### config.mk
export PLATFORM = ihp-sg13g2
export DESIGN_NAME = simple_mem_arbiter
export DESIGN_NICKNAME = d
export VERILOG_FILES = /design/src/rtl/simple_mem_pkg.sv /design/src/rtl/rr_arbiter2.sv /design/src/rtl/simple_mem_arbiter.sv
export SDC_FILE = /design/constraint.sdc
export NUM_CORES = 1
export LEC_CHECK = 0
export ABC_AREA = 1
export BUFFER_PORTS_ARGS = -buffer_cell sg13g2_buf_4
export CORE_MARGIN = 20
export CORE_UTILIZATION = 50
export CTS_CLUSTER_SIZE = 6
export DETAILED_ROUTE_END_ITERATION = 8
export MAX_ROUTING_LAYER = Metal4
export PLACE_DENSITY = 0.81
export SYNTH_ARGS = -nofsm -noshare
export SYNTH_HDL_FRONTEND = slang
export SYNTH_SLANG_ARGS = --single-unit
### constraint.sdc
create_clock -name clk -period 4.7 [get_ports clk]
set_clock_uncertainty 0.05 [all_clocks]
set_input_delay 0.94 -clock clk [delete_from_list [all_inputs] [get_ports clk]]
set_output_delay 0.94 -clock clk [all_outputs]
set_load 0.1 [all_outputs]
### src/rtl/simple_mem_pkg.sv
// Shared types and constants for the fetch / load-store memory arbiter.
package simple_mem_pkg;

  localparam int unsigned WORD_BYTES    = 4;
  localparam int unsigned XLEN          = 32;
  localparam int unsigned DEFAULT_DEPTH = 32;
  localparam int unsigned WAIT_W        = 4;

  typedef enum logic [1:0] {
    IDLE,
    ACCESS,
    RESP
  } state_e;

  typedef enum logic {
    REQ_IF   = 1'b0,
    REQ_DATA = 1'b1
  } requester_e;

  // Request payload as seen after the arbitration mux
  typedef struct packed {
    logic [XLEN-1:0]       addr;
    logic                  we;
    logic [WORD_BYTES-1:0] be;
    logic [XLEN-1:0]       wdata;
  } mem_req_t;

endpackage

### src/rtl/rr_arbiter2.sv
// Two-way round-robin picker; on a tie the requester that did not win last time is chosen.
module rr_arbiter2
  import simple_mem_pkg::*;
(
  input  logic [1:0] req,
  input  requester_e last_grant,
  output logic [1:0] grant
);

  always_comb begin
    grant = req;
    if (req == 2'b11) begin
      grant = (last_grant == REQ_DATA) ? 2'b01 : 2'b10;
    end
  end

endmodule

### src/rtl/simple_mem_arbiter.sv
// Shares one single-port word memory between instruction fetch and load/store,
// one request at a time, with wait states and per-requester response pulses.
module simple_mem_arbiter
  import simple_mem_pkg::*;
#(
  parameter int unsigned DEPTH       = DEFAULT_DEPTH,
  parameter int unsigned WAIT_CYCLES = 0,
  localparam int unsigned ADDR_W     = $clog2(DEPTH)
) (
  input  logic                  clk,
  input  logic                  rst,
  input  logic                  if_req_valid,
  output logic                  if_req_ready,
  input  logic [XLEN-1:0]       if_req_addr,
  output logic                  if_rsp_valid,
  output logic [XLEN-1:0]       if_rsp_data,
  output logic                  if_rsp_err,
  input  logic                  d_req_valid,
  output logic                  d_req_ready,
  input  logic [XLEN-1:0]       d_req_addr,
  input  logic                  d_req_we,
  input  logic [WORD_BYTES-1:0] d_req_be,
  input  logic [XLEN-1:0]       d_req_wdata,
  output logic                  d_rsp_valid,
  output logic [XLEN-1:0]       d_rsp_data,
  output logic                  d_rsp_err,
  output logic                  mem_en,
  output logic [ADDR_W-1:0]     mem_addr,
  output logic                  mem_we,
  output logic [WORD_BYTES-1:0] mem_be,
  output logic [XLEN-1:0]       mem_wdata,
  input  logic [XLEN-1:0]       mem_rdata
);

  state_e                state_q, state_d;
  requester_e            last_grant_q, last_grant_d;
  requester_e            id_q, id_d, gnt_id;
  logic [ADDR_W-1:0]     waddr_q, waddr_d;
  logic                  we_q, we_d;
  logic [WORD_BYTES-1:0] be_q, be_d;
  logic [XLEN-1:0]       wdata_q, wdata_d;
  logic                  err_q, err_d;
  logic [WAIT_W-1:0]     cnt_q, cnt_d;

  logic [1:0] grant;
  mem_req_t   sel;
  logic       hs;
  logic       bad_addr;
  logic       last_beat;

  logic                  mem_en_n, mem_we_n;
  logic [ADDR_W-1:0]     mem_addr_n;
  logic [WORD_BYTES-1:0] mem_be_n;
  logic [XLEN-1:0]       mem_wdata_n;
  logic                  if_rsp_valid_n, if_rsp_err_n;
  logic [XLEN-1:0]       if_rsp_data_n;
  logic                  d_rsp_valid_n, d_rsp_err_n;
  logic [XLEN-1:0]       d_rsp_data_n;
  logic [XLEN-1:0]       rdata_c;

  rr_arbiter2 u_arb (
    .req        ({d_req_valid, if_req_valid}),
    .last_grant (last_grant_q),
    .grant      (grant)
  );

  assign gnt_id    = grant[1] ? REQ_DATA : REQ_IF;
  assign hs        = (state_q == IDLE) && (grant != 2'b00);
  assign last_beat = (cnt_q == WAIT_W'(WAIT_CYCLES));

  // Ready is combinational in IDLE and forced low while reset is held
  assign if_req_ready = !rst && hs && grant[0];
  assign d_req_ready  = !rst && hs && grant[1];

  always_comb begin
    sel = '{addr: d_req_addr, we: d_req_we, be: d_req_be, wdata: d_req_wdata};
    if (gnt_id == REQ_IF) begin
      sel = '{addr: if_req_addr, we: 1'b0, be: '0, wdata: '0};
    end
  end

  assign bad_addr = (sel.addr[1:0] != 2'b00) ||
                    (sel.addr[XLEN-1:2] >= (XLEN-2)'(DEPTH));

  // State register, latched request and registered outputs
  always_ff @(posedge clk or posedge rst) begin
    if (rst) begin
      state_q      <= IDLE;
      last_grant_q <= REQ_DATA;
      id_q         <= REQ_IF;
      waddr_q      <= '0;
      we_q         <= 1'b0;
      be_q         <= '0;
      wdata_q      <= '0;
      err_q        <= 1'b0;
      cnt_q        <= '0;
      mem_en       <= 1'b0;
      mem_addr     <= '0;
      mem_we       <= 1'b0;
      mem_be       <= '0;
      mem_wdata    <= '0;
      if_rsp_valid <= 1'b0;
      if_rsp_data  <= '0;
      if_rsp_err   <= 1'b0;
      d_rsp_valid  <= 1'b0;
      d_rsp_data   <= '0;
      d_rsp_err    <= 1'b0;
    end else begin
      state_q      <= state_d;
      last_grant_q <= last_grant_d;
      id_q         <= id_d;
      waddr_q      <= waddr_d;
      we_q         <= we_d;
      be_q         <= be_d;
      wdata_q      <= wdata_d;
      err_q        <= err_d;
      cnt_q        <= cnt_d;
      mem_en       <= mem_en_n;
      mem_addr     <= mem_addr_n;
      mem_we       <= mem_we_n;
      mem_be       <= mem_be_n;
      mem_wdata    <= mem_wdata_n;
      if_rsp_valid <= if_rsp_valid_n;
      if_rsp_data  <= if_rsp_data_n;
      if_rsp_err   <= if_rsp_err_n;
      d_rsp_valid  <= d_rsp_valid_n;
      d_rsp_data   <= d_rsp_data_n;
      d_rsp_err    <= d_rsp_err_n;
    end
  end

  // Next state and request latch
  always_comb begin
    state_d      = state_q;
    last_grant_d = last_grant_q;
    id_d         = id_q;
    waddr_d      = waddr_q;
    we_d         = we_q;
    be_d         = be_q;
    wdata_d      = wdata_q;
    err_d        = err_q;
    cnt_d        = cnt_q;
    unique case (state_q)
      IDLE: begin
        if (hs) begin
          id_d         = gnt_id;
          last_grant_d = gnt_id;
          waddr_d      = sel.addr[ADDR_W+1:2];
          we_d         = sel.we;
          be_d         = sel.be;
          wdata_d      = sel.wdata;
          err_d        = bad_addr;
          cnt_d        = '0;
          state_d      = bad_addr ? RESP : ACCESS;
        end
      end
      ACCESS: begin
        if (last_beat) begin
          state_d = RESP;
        end else begin
          cnt_d = cnt_q + 1'b1;
        end
      end
      RESP: begin
        state_d = IDLE;
      end
      default: state_d = IDLE;
    endcase
  end

  // Output values for the coming cycle, decoded from the next state
  always_comb begin
    mem_en_n       = 1'b0;
    mem_addr_n     = '0;
    mem_we_n       = 1'b0;
    mem_be_n       = '0;
    mem_wdata_n    = '0;
    if_rsp_valid_n = 1'b0;
    if_rsp_data_n  = '0;
    if_rsp_err_n   = 1'b0;
    d_rsp_valid_n  = 1'b0;
    d_rsp_data_n   = '0;
    d_rsp_err_n    = 1'b0;
    rdata_c        = (state_q == ACCESS && !we_q) ? mem_rdata : '0;
    if (state_d == ACCESS) begin
      mem_en_n    = 1'b1;
      mem_addr_n  = waddr_d;
      mem_be_n    = be_d;
      mem_wdata_n = wdata_d;
      mem_we_n    = we_d && (cnt_d == WAIT_W'(WAIT_CYCLES));
    end
    if (state_d == RESP) begin
      if (id_d == REQ_IF) begin
        if_rsp_valid_n = 1'b1;
        if_rsp_data_n  = rdata_c;
        if_rsp_err_n   = err_d;
      end else begin
        d_rsp_valid_n = 1'b1;
        d_rsp_data_n  = rdata_c;
        d_rsp_err_n   = err_d;
      end
    end
  end

endmodule

After elaboration in Yosys (flattened, before gate mapping)

Cells that the tools add are included.

Memories: 0
Bits in registers: 162
Logic and storage cells: 82
Latch bits: 0
Memory bits (writable): 0
Bits in read-only memories: 0

Reduce and logical (&&, ||, !) cells: 15
Add/subtract/negate cells: 1
Multipliers: 0
Shift operators: 0
$lt $le $gt $ge: 1
Bitwise gates (word level): 0
Divide/modulo/power cells: 0
Multiplexer cells: 41
Eq/ne operators: 4

Operators with widths:

| cell                                                                   | number |
|---|---|
| 32-bit 2-to-1 mux                                                      | 8 |
| 69-bit 2-to-1 mux                                                      | 1 |
| 30-bit by 6-bit >= comparator with 1-bit output, second input constant | 1 |
| 4-bit 2-to-1 mux                                                       | 5 |
| 1-bit 2-to-1 mux                                                       | 17 |
| 5-bit 2-to-1 mux                                                       | 3 |
| 2-bit 2-to-1 mux                                                       | 5 |
| 4-bit logical NOT                                                      | 2 |
| 4-bit case mux with 2 select lines                                     | 1 |
| 1-bit logical AND                                                      | 6 |
| 4-bit by 1-bit adder with 4-bit output, second input constant          | 1 |
| 2-bit by 1-bit equality test with 1-bit output, second input constant  | 2 |
| 2-bit equality test, second input constant                             | 2 |
| 2-bit case mux with 2 select lines                                     | 1 |
| 2-bit nonzero test                                                     | 2 |
| 1-bit logical NOT                                                      | 2 |
| 2-bit logical NOT                                                      | 1 |
| 2-bit AND reduction                                                    | 1 |
| 1-bit logical OR                                                       | 1 |

Longest topological paths before layout

Gate-level depths: netlist (run 1).

Word-level depth: 11
Mapped depth: 12
Mapped depth without buffers: 11

Modules after synthesis

A second synthesis (run 1) with hierarchy kept.

Cells, all modules: 548
Area total of the unflattened synthesis: 11476.5 um2

Modules (own cells, without submodules):

| module             | times used | area each (um2) | cells an instance | seq. area each (um2) |
|---|---|---|---|---|
| simple_mem_arbiter | 1          | 11418.4         | 543               | 7887.2 |
| rr_arbiter2        | 1          | 58.1            | 5                 | 0.0 |

Least setup slack after synthesis (run 1)

No wires, ideal clock.

Path type: input to output
Start point: input port d_req_valid
End point: output port d_req_ready
Arrival: 2333 ps
Setup slack: 1377 ps
Buffers on the path: 3
Data required time: 3710 ps
Cell stages on the path: 7
Path through: inv_2 -> nand2_1 -> nand3_1 -> buf_4 -> buf_2 -> buf_2 -> nor3_1

Cells in the longest elaborated chain, start to end: 6

RTL lines:

| what                | line                     | RTL |
|---|---|---|
| from (decl)         | simple_mem_arbiter.sv:18 | `input logic d_req_valid,` |
| 2-bit equality test | rr_arbiter2.sv:12        | `if (req == 2'b11) begin` |
| 2-bit 2-to-1 mux *  | rr_arbiter2.sv:12        |  |
| 2-bit nonzero test  | simple_mem_arbiter.sv:68 | `assign hs = (state_q == IDLE) && (grant != 2'b00);` |
| 1-bit logical AND   | simple_mem_arbiter.sv:68 |  |
| 1-bit logical AND   | simple_mem_arbiter.sv:73 | `assign d_req_ready = !rst && hs && grant[1];` |
| 1-bit logical AND * | simple_mem_arbiter.sv:73 |  |
| to (decl)           | simple_mem_arbiter.sv:19 | `output logic d_req_ready,` |

Every way passes the cells marked *; elsewhere a longest branch is shown, timed or not.

Worst setup path in the final report (run 1)

Start point: input port d_req_valid
End point: output port if_req_ready

Cells in the longest elaborated chain, start to end: 6

RTL lines:

| what                | line                     | RTL |
|---|---|---|
| 2-bit equality test | rr_arbiter2.sv:12        |  |
| 2-bit 2-to-1 mux *  | rr_arbiter2.sv:12        |  |
| 2-bit nonzero test  | simple_mem_arbiter.sv:68 |  |
| 1-bit logical AND   | simple_mem_arbiter.sv:68 |  |
| 1-bit logical AND   | simple_mem_arbiter.sv:72 | `assign if_req_ready = !rst && hs && grant[0];` |
| 1-bit logical AND * | simple_mem_arbiter.sv:72 |  |
| to (decl)           | simple_mem_arbiter.sv:13 | `output logic if_req_ready,` |

Marked as above.

==> results of run 1 <==
-- cells in the final DEF (no fill, tap or decap), drive strengths merged --
cell type  Yosys  final
buf           25    355
and3           1      1
nand2         37     37
nor3           2      2
inv           59     60
dfrbpq       161    161
nand3          3      3
nand2b         3      3
and2           1      1
nor2          81     81
a22oi         42     42
nor2b        104    104
o21ai          3      3
a21oi         11     11
-- flip-flops by register name, indices dropped and copies added, names as in the netlist, 2 cells and up --
signal       flops
mem_wdata       32
wdata_q         32
mem_addr         5
mem_be           4
if_rsp_data     32
be_q             4
waddr_q          5
d_rsp_data      32
state_q          2
cnt_q            4
-- critical path, cell delays in order --
cell and delay, ps:
buf_4 70, inv_2 30, nand2_1 50, nand3_1 180, buf_1 170, inv_1 80, and3_1 130, buf_4 170
-- layout make-up --
class                           count  area (µm²)
Timing Repair Buffer              306        4030
Fill cell                         844        5590
Multi-Input combinational cell    288        2730
Clock inverter                      1        5.44
Inverter                           59         334
Sequential cell                   161        7890
Clock buffer                       49        1500
-- through the flow --
step,util (%),setup slack (ps),instance area [µm²]
after floorplan,-,762,11300
after global placement,67.9,1940,15000
after detailed placement,67.9,1890,15000
after CTS,74.7,1880,16500
after global routing,74.7,1800,16500
final,74.7,1880,16500
-- power by group --
group / internal (mW) / total, mW / switching [mW]
Clock: 1.01 / 1.45 / 0.440
Combinational: 0.101 / 0.229 / 0.127
Sequential: 1.93 / 1.95 / 0.0126
-- worst max-delay path by stage --
| stage | startpoint | to |
|---|---|---|
| 2_1_floorplan | rst | be_q[0] |
| 3_3_place_gp | if_req_valid | if_req_ready |
| 3_5_place_dp | d_req_valid | if_req_ready |
| 4_1_cts | d_req_valid | if_req_ready |
| 5_1_grt | d_req_valid | if_req_ready |
| 6_report | d_req_valid | if_req_ready |
-- metal layers --
metal	track usage [%]	share of wire, %	vias up	wire [µm]
Metal2	23.9	55	2063	13900
Metal1	-	-	2464	-
Metal3	14.9	44	66	11100
Metal4	0.0495	1.5	0	380
Metal5	-	0	-	0
-- cells by family after synthesis --
logic type | count (synthesis) | share of synthesized area [%]
buffers and inverters | 84 | 5.96
DFF | 161 | 69.9
and+or+nand+nor | 232 | 19.0
AOI/OAI and AO/OA | 56 | 5.21
-- synthesized netlist by cell type (all sizes together) --
library cell	number	area, µm²
nand2b	3	27.2
nor2	81	602
a22oi	42	456
nor3	2	18.1
and3	1	12.7
buf	25	339
nand2	37	290
and2	1	9.07
a21oi	11	105
nand3	3	27.2
o21ai	3	27.2
inv	59	334
dfrbpq	161	7890
nor2b	104	1150
==> out/metrics.cfg, run 1 <==
[die]
die_h_um = 190
core_area_um2 = 22100
rows = 39
start_util_pct = 51.1
dieArea_um2 = 36200
n_tap_cell = 0
io_pins = 250
fp.dieW_um = 190

[yosys]
yosysWarnings = 1
netlist_instances = 533
syn-cell-area_um2 = 11300
avgSynthCellArea_um2 = 21.2
synth.yosys.seq_area_share_pct = 69.9
synth.net_count = 670
ys_types = 23
synth-seq-cells = 161

[grt]
grt_pass1_wl_um = 38400
grt_pass1_vias = 5124
grtUsageTotal_pct = 13.1
grt_max_degree = 17
antenna_found_initial = 0
grt_overflow = 0

[layout]
instances_no_fill = 864
drive_above_1_share_pct = 43.2
final_nets = 1002
area_delta_synth_final_pct = 46.1
diodes = 0

[run_status]
violations = fanout limit
status = finished, violations left

[sta]
rsz0062_at_grt = false
holdWs_ps = 255
finalCritPeriodShare_pct = 60.0
setup_tns_ps = 0
period_needed_ps = 2820
worst_pin_slew_ps = 354
drv_fanout = 1
slew_violations = 0
relSlewSlack_pct = 85.9
hold_viol_final = 0
fmax_mhz = 355
setup_viol = 0

[setup_path]
start_kind = input port
r2r_setup_slack_ps = 2750
worst-setup-path-type = in2out
timing.rr.start = last_grant_q
required_ps = 3710
crit_fanout = 6
cp-end-kind = output port
regToRegEndpoint = mem_wdata[19]
ff2ff_path_depth = 13
arrival_ps = 1830

[detailed_routing]
first_pass_iters = 4
initialDrtViolationCount = 175
route.vias.total = 4593
wl_per_cell_um = 29.4
drc = 0
routed_wl_um = 25400
vias_per_cell = 5.32
detail-route-antenna-nets = 0

[clock_tree]
cts_buffers = 49
cts-root-buf = buf_8
htree_levels = 5
cts.reportedPaths.clkPinSlew_ps = 20
hold_buffers = 0
cts.sinks = 161
post-cts-setup-buffers = 0
clockBufferDepth = 3
cts_resized = 0
insertion_delay_ps = 360
cts_tree = done

[worst_hold_path]
hold_depth = 2
hold_start = waddr_q[3]
hold_class = reg2reg
holdPathEnd = waddr_q[3]

[place]
dp.cells = 814
gp_congestion = 0.744
io_buffers = 249
dp_hpwl_um = 20100

[pwr]
fin_total_pwr_mw = 3.62
p_leak_nw = 522
p_per_area_nw_per_um2 = 220
max-vdd-ir-drop_v = 0.00436

[run]
drv_cap = 0

(Power assumes the default switching activity.)
==> run 2, diff against run 1 <==
- clock period: 4.7 -> 2.85 ns (I/O delays scaled with it)
==> out/metrics.cfg, run 2 (same netlist as run 1, synthesis figures left out) <==
[setup_path]
ff2ff_path_depth = 9
arrival_ps = 1520
regToRegEndpoint = mem_wdata[19]
r2r_setup_slack_ps = 1100
cp-end-kind = output port
timing.rr.start = state_q[0]
start_kind = input port
worst-setup-path-type = in2out
crit_fanout = 6
required_ps = 2230

[clock_tree]
htree_levels = 5
cts.reportedPaths.clkPinSlew_ps = 20
cts_tree = done
insertion_delay_ps = 360
cts.sinks = 161
cts_resized = 0
cts_buffers = 49
post-cts-setup-buffers = 0
clockBufferDepth = 3
hold_buffers = 0
cts-root-buf = buf_8

[sta]
drv_fanout = 1
rsz0062_at_grt = false
fmax_mhz = 467
finalCritPeriodShare_pct = 75.2
hold_viol_final = 0
worst_pin_slew_ps = 264
relSlewSlack_pct = 89.5
setup_tns_ps = 0
slew_violations = 0
setup_viol = 0
period_needed_ps = 2140

[die]
rows = 39
dieArea_um2 = 36200
die_h_um = 190
fp.dieW_um = 190
core_area_um2 = 22100
n_tap_cell = 0
io_pins = 250
start_util_pct = 51.1

[layout]
diodes = 0
layout_commonest_cell = buf_4
final.fill_count = 831
drive_above_1_share_pct = 43.0
final_nets = 1007
final_area_um2 = 16500
final_cell_mix = buf_4 (249), dfrbpq_1 (161), nor2_1 (77), buf_1 (61), nor2b_2 (58)
area_delta_synth_final_pct = 46.4

[pwr]
p_leak_nw = 523
switching_share_pct = 15.8
switching_power_mw = 0.940
max-vdd-ir-drop_v = 0.00706
seqPwrFrac_pct = 53.9
fin_total_pwr_mw = 5.96
p_per_area_nw_per_um2 = 361
intPower_mw = 5.02
p_clk_share_pct = 39.8
combPwrFrac_pct = 6.4

[grt]
antenna_found_initial = 0
grt_pass1_wl_um = 38500
grt_max_degree = 17
grt_overflow = 0
grtUsageTotal_pct = 13.2
grt_pass1_vias = 5055

[run_status]
violations = fanout limit
status = finished, violations left

[detailed_routing]
route.vias.total = 4589
wl_per_cell_um = 29.4
detail-route-antenna-nets = 0
initialDrtViolationCount = 152
routed_wl_um = 25600
first_pass_iters = 4
vias_per_cell = 5.28
drc = 0

[place]
dpl_cell_area_um2 = 15000
dp_hpwl_um = 20700
gp_congestion = 0.755
io_buffers = 249

[worst_hold_path]
hold_start = waddr_q[0]
hold_depth = 2
hold_class = reg2reg
holdPathEnd = waddr_q[0]

[run]
drv_cap = 0

run 2: worst max-delay path by stage:
stage / from / end / slack [ps] / depth (start not counted)
detailed placement: d_req_valid / if_rsp_data[23] / 650 / 11
global placement: if_req_valid / if_req_ready / 750 / 8
floorplan: d_req_valid / d_req_ready / 270 / 7
global route: d_req_valid / if_req_ready / 600 / 8
CTS: d_req_valid / if_req_ready / 710 / 8
finish: d_req_valid / if_req_ready / 710 / 8
run 2: stage by stage:
step | util [%] | hold WS [ps] | instances | worst slack [ps]
after global placement | 68.0 | 245 | 819 | 746
after detailed placement | 68.0 | 250 | 819 | 654
after global routing | 74.9 | 280 | 869 | 597
final | 74.9 | 254 | 869 | 707
after floorplan | - | 227 | 533 | 267
after CTS | 74.9 | 257 | 869 | 706
run 2: layout make-up:
class / instances / area, µm² / area share [%]
clock inverters: 1 / 5.44 / 0.0329
flip-flops and latches: 161 / 7890 / 47.7
clock buffers: 49 / 1500 / 9.10
inverters: 59 / 336 / 2.03
multi-input cells: 288 / 2730 / 16.5
repair buffers: 311 / 4070 / 24.6
run 2: metal layers:
| layer | up-vias | track usage (%) | routed length [µm] |
|---|---|---|---|
| Metal1 | 2478 | - | - |
| Metal2 | 2055 | 24.2 | 14200 |
| Metal3 | 56 | 14.8 | 11200 |
| Metal4 | 0 | 0 | 233 |
| Metal5 | - | - | 0 |
run 2: critical path: stages:
cell and delay, ps:
buf_4 80, inv_2 40, nand2_1 50, nand3_1 190, buf_1 170, inv_1 80
and3_1 160, buf_4 190
run 2: power by group through the flow:
stage,combinational [mW],sequential (mW),clock (mW)
4_1_cts,0.380,3.21,2.40
5_1_grt,0.413,3.21,2.49
6_report,0.379,3.21,2.37
3_5_place_dp,0.374,3.24,0
3_3_place_gp,0.360,3.23,0
2_1_floorplan,0.195,3.26,0
==> run 3, diff against run 2 <==
- clock period: 2.85 -> 2.15 ns (I/O delays scaled with it)
==> out/metrics.cfg, run 3 (same netlist as run 1, synthesis figures left out) <==
[setup_path]
r2r_setup_slack_ps = 530
worst-setup-path-type = reg2out
required_ps = 1670
start_kind = register
ff2ff_path_depth = 8
arrival_ps = 1420
timing.rr.start = state_q[0]
crit_fanout = 8
cp-end-kind = output port
regToRegEndpoint = mem_wdata[13]

[detailed_routing]
initialDrtViolationCount = 133
wl_per_cell_um = 29.8
routed_wl_um = 26000
vias_per_cell = 5.34
detail-route-antenna-nets = 0
route.vias.total = 4659
drc = 0
first_pass_iters = 4

[clock_tree]
clockBufferDepth = 3
cts.sinks = 161
cts_resized = 0
cts_buffers = 49
post-cts-setup-buffers = 0
hold_buffers = 0
cts_tree = done
cts.reportedPaths.clkPinSlew_ps = 30
cts-root-buf = buf_8
insertion_delay_ps = 360
htree_levels = 5

[pwr]
p_per_area_nw_per_um2 = 478
fin_total_pwr_mw = 7.93
max-vdd-ir-drop_v = 0.00566
p_leak_nw = 516

[grt]
grt_max_degree = 17
antenna_found_initial = 0
grt_pass1_wl_um = 39100
grt_overflow = 0
grt_pass1_vias = 5202
grtUsageTotal_pct = 13.4

[die]
start_util_pct = 51.1
core_area_um2 = 22100
fp.dieW_um = 190
n_tap_cell = 0
io_pins = 250
dieArea_um2 = 36200
die_h_um = 190
rows = 39

[place]
gp_congestion = 0.750
dpl_cell_area_um2 = 15100
io_buffers = 249
dp_hpwl_um = 21000

[run_status]
violations = fanout limit
status = finished, violations left

[sta]
rsz0062_at_grt = false
hold_viol_final = 0
setup_viol = 0
finalCritPeriodShare_pct = 88.4
period_needed_ps = 1900
setup_tns_ps = 0
fmax_mhz = 526
drv_fanout = 1
worst_pin_slew_ps = 343
slew_violations = 0
relSlewSlack_pct = 86.3

[layout]
drive_above_1_share_pct = 43.9
final_area_um2 = 16600
diodes = 0
area_delta_synth_final_pct = 46.8
final_nets = 1010
layout_commonest_cell = buf_4
final_cell_mix = buf_4 (250), dfrbpq_1 (161), nor2_1 (77), nor2b_2 (58), buf_1 (56)

[worst_hold_path]
hold_class = in2reg
holdPathEnd = waddr_q[2]
hold_start = if_req_addr[4]
hold_depth = 3

[run]
drv_cap = 0

-- run 3: final cells by class --
cell class / instances / area [µm²]
Sequential cell: 161 / 7890
Clock buffer: 49 / 1500
Multi-Input combinational cell: 288 / 2740
Clock inverter: 1 / 5.44
Timing Repair Buffer: 314 / 4110
Fill cell: 850 / 5500
Inverter: 59 / 336
-- run 3: where the power goes --
| group | total (mW) | internal (mW) | switching [mW] |
|---|---|---|---|
| registers | 4.26 | 4.23 | 0.0270 |
| logic | 0.511 | 0.228 | 0.283 |
| clock network | 3.17 | 2.20 | 0.962 |
| total | 7.93 | 6.66 | 1.27 |
-- run 3: how the worst max path moves through the flow --
| stage | startpoint | endpoint |
|---|---|---|
| 6_report | state_q[0] | if_req_ready |
| 5_1_grt | state_q[0] | if_req_ready |
| 4_1_cts | state_q[0] | if_req_ready |
| 3_5_place_dp | d_req_valid | d_rsp_data[31] |
| 3_3_place_gp | d_req_valid | if_req_ready |
| 2_1_floorplan | rst | be_q[0] |
-- run 3: per-stage QoR --
step	hold WS (ps)	worst slack, ps	util, %	std cells
global route	201	130	75.1	872
floorplan	227	66.1	-	533
CTS	205	228	75.1	872
global placement	241	295	68.3	822
finish	223	250	75.1	872
detailed placement	248	232	68.3	822
-- run 3: per-layer routing --
layer / vias to the layer above / wire length, µm / global-route usage [%]
Metal5: - / 0 / -
Metal2: 2109 / 14600 / 25.0
Metal4: 0 / 421 / 0.260
Metal3: 66 / 11000 / 14.7
Metal1: 2484 / - / -
-- run 3: worst max-delay path: stages, from the launching register on --
cell and delay (ps):
dfrbpq_1 180, inv_1 60, nand3_1 300, inv_1 180, and3_1 160, buf_4 170
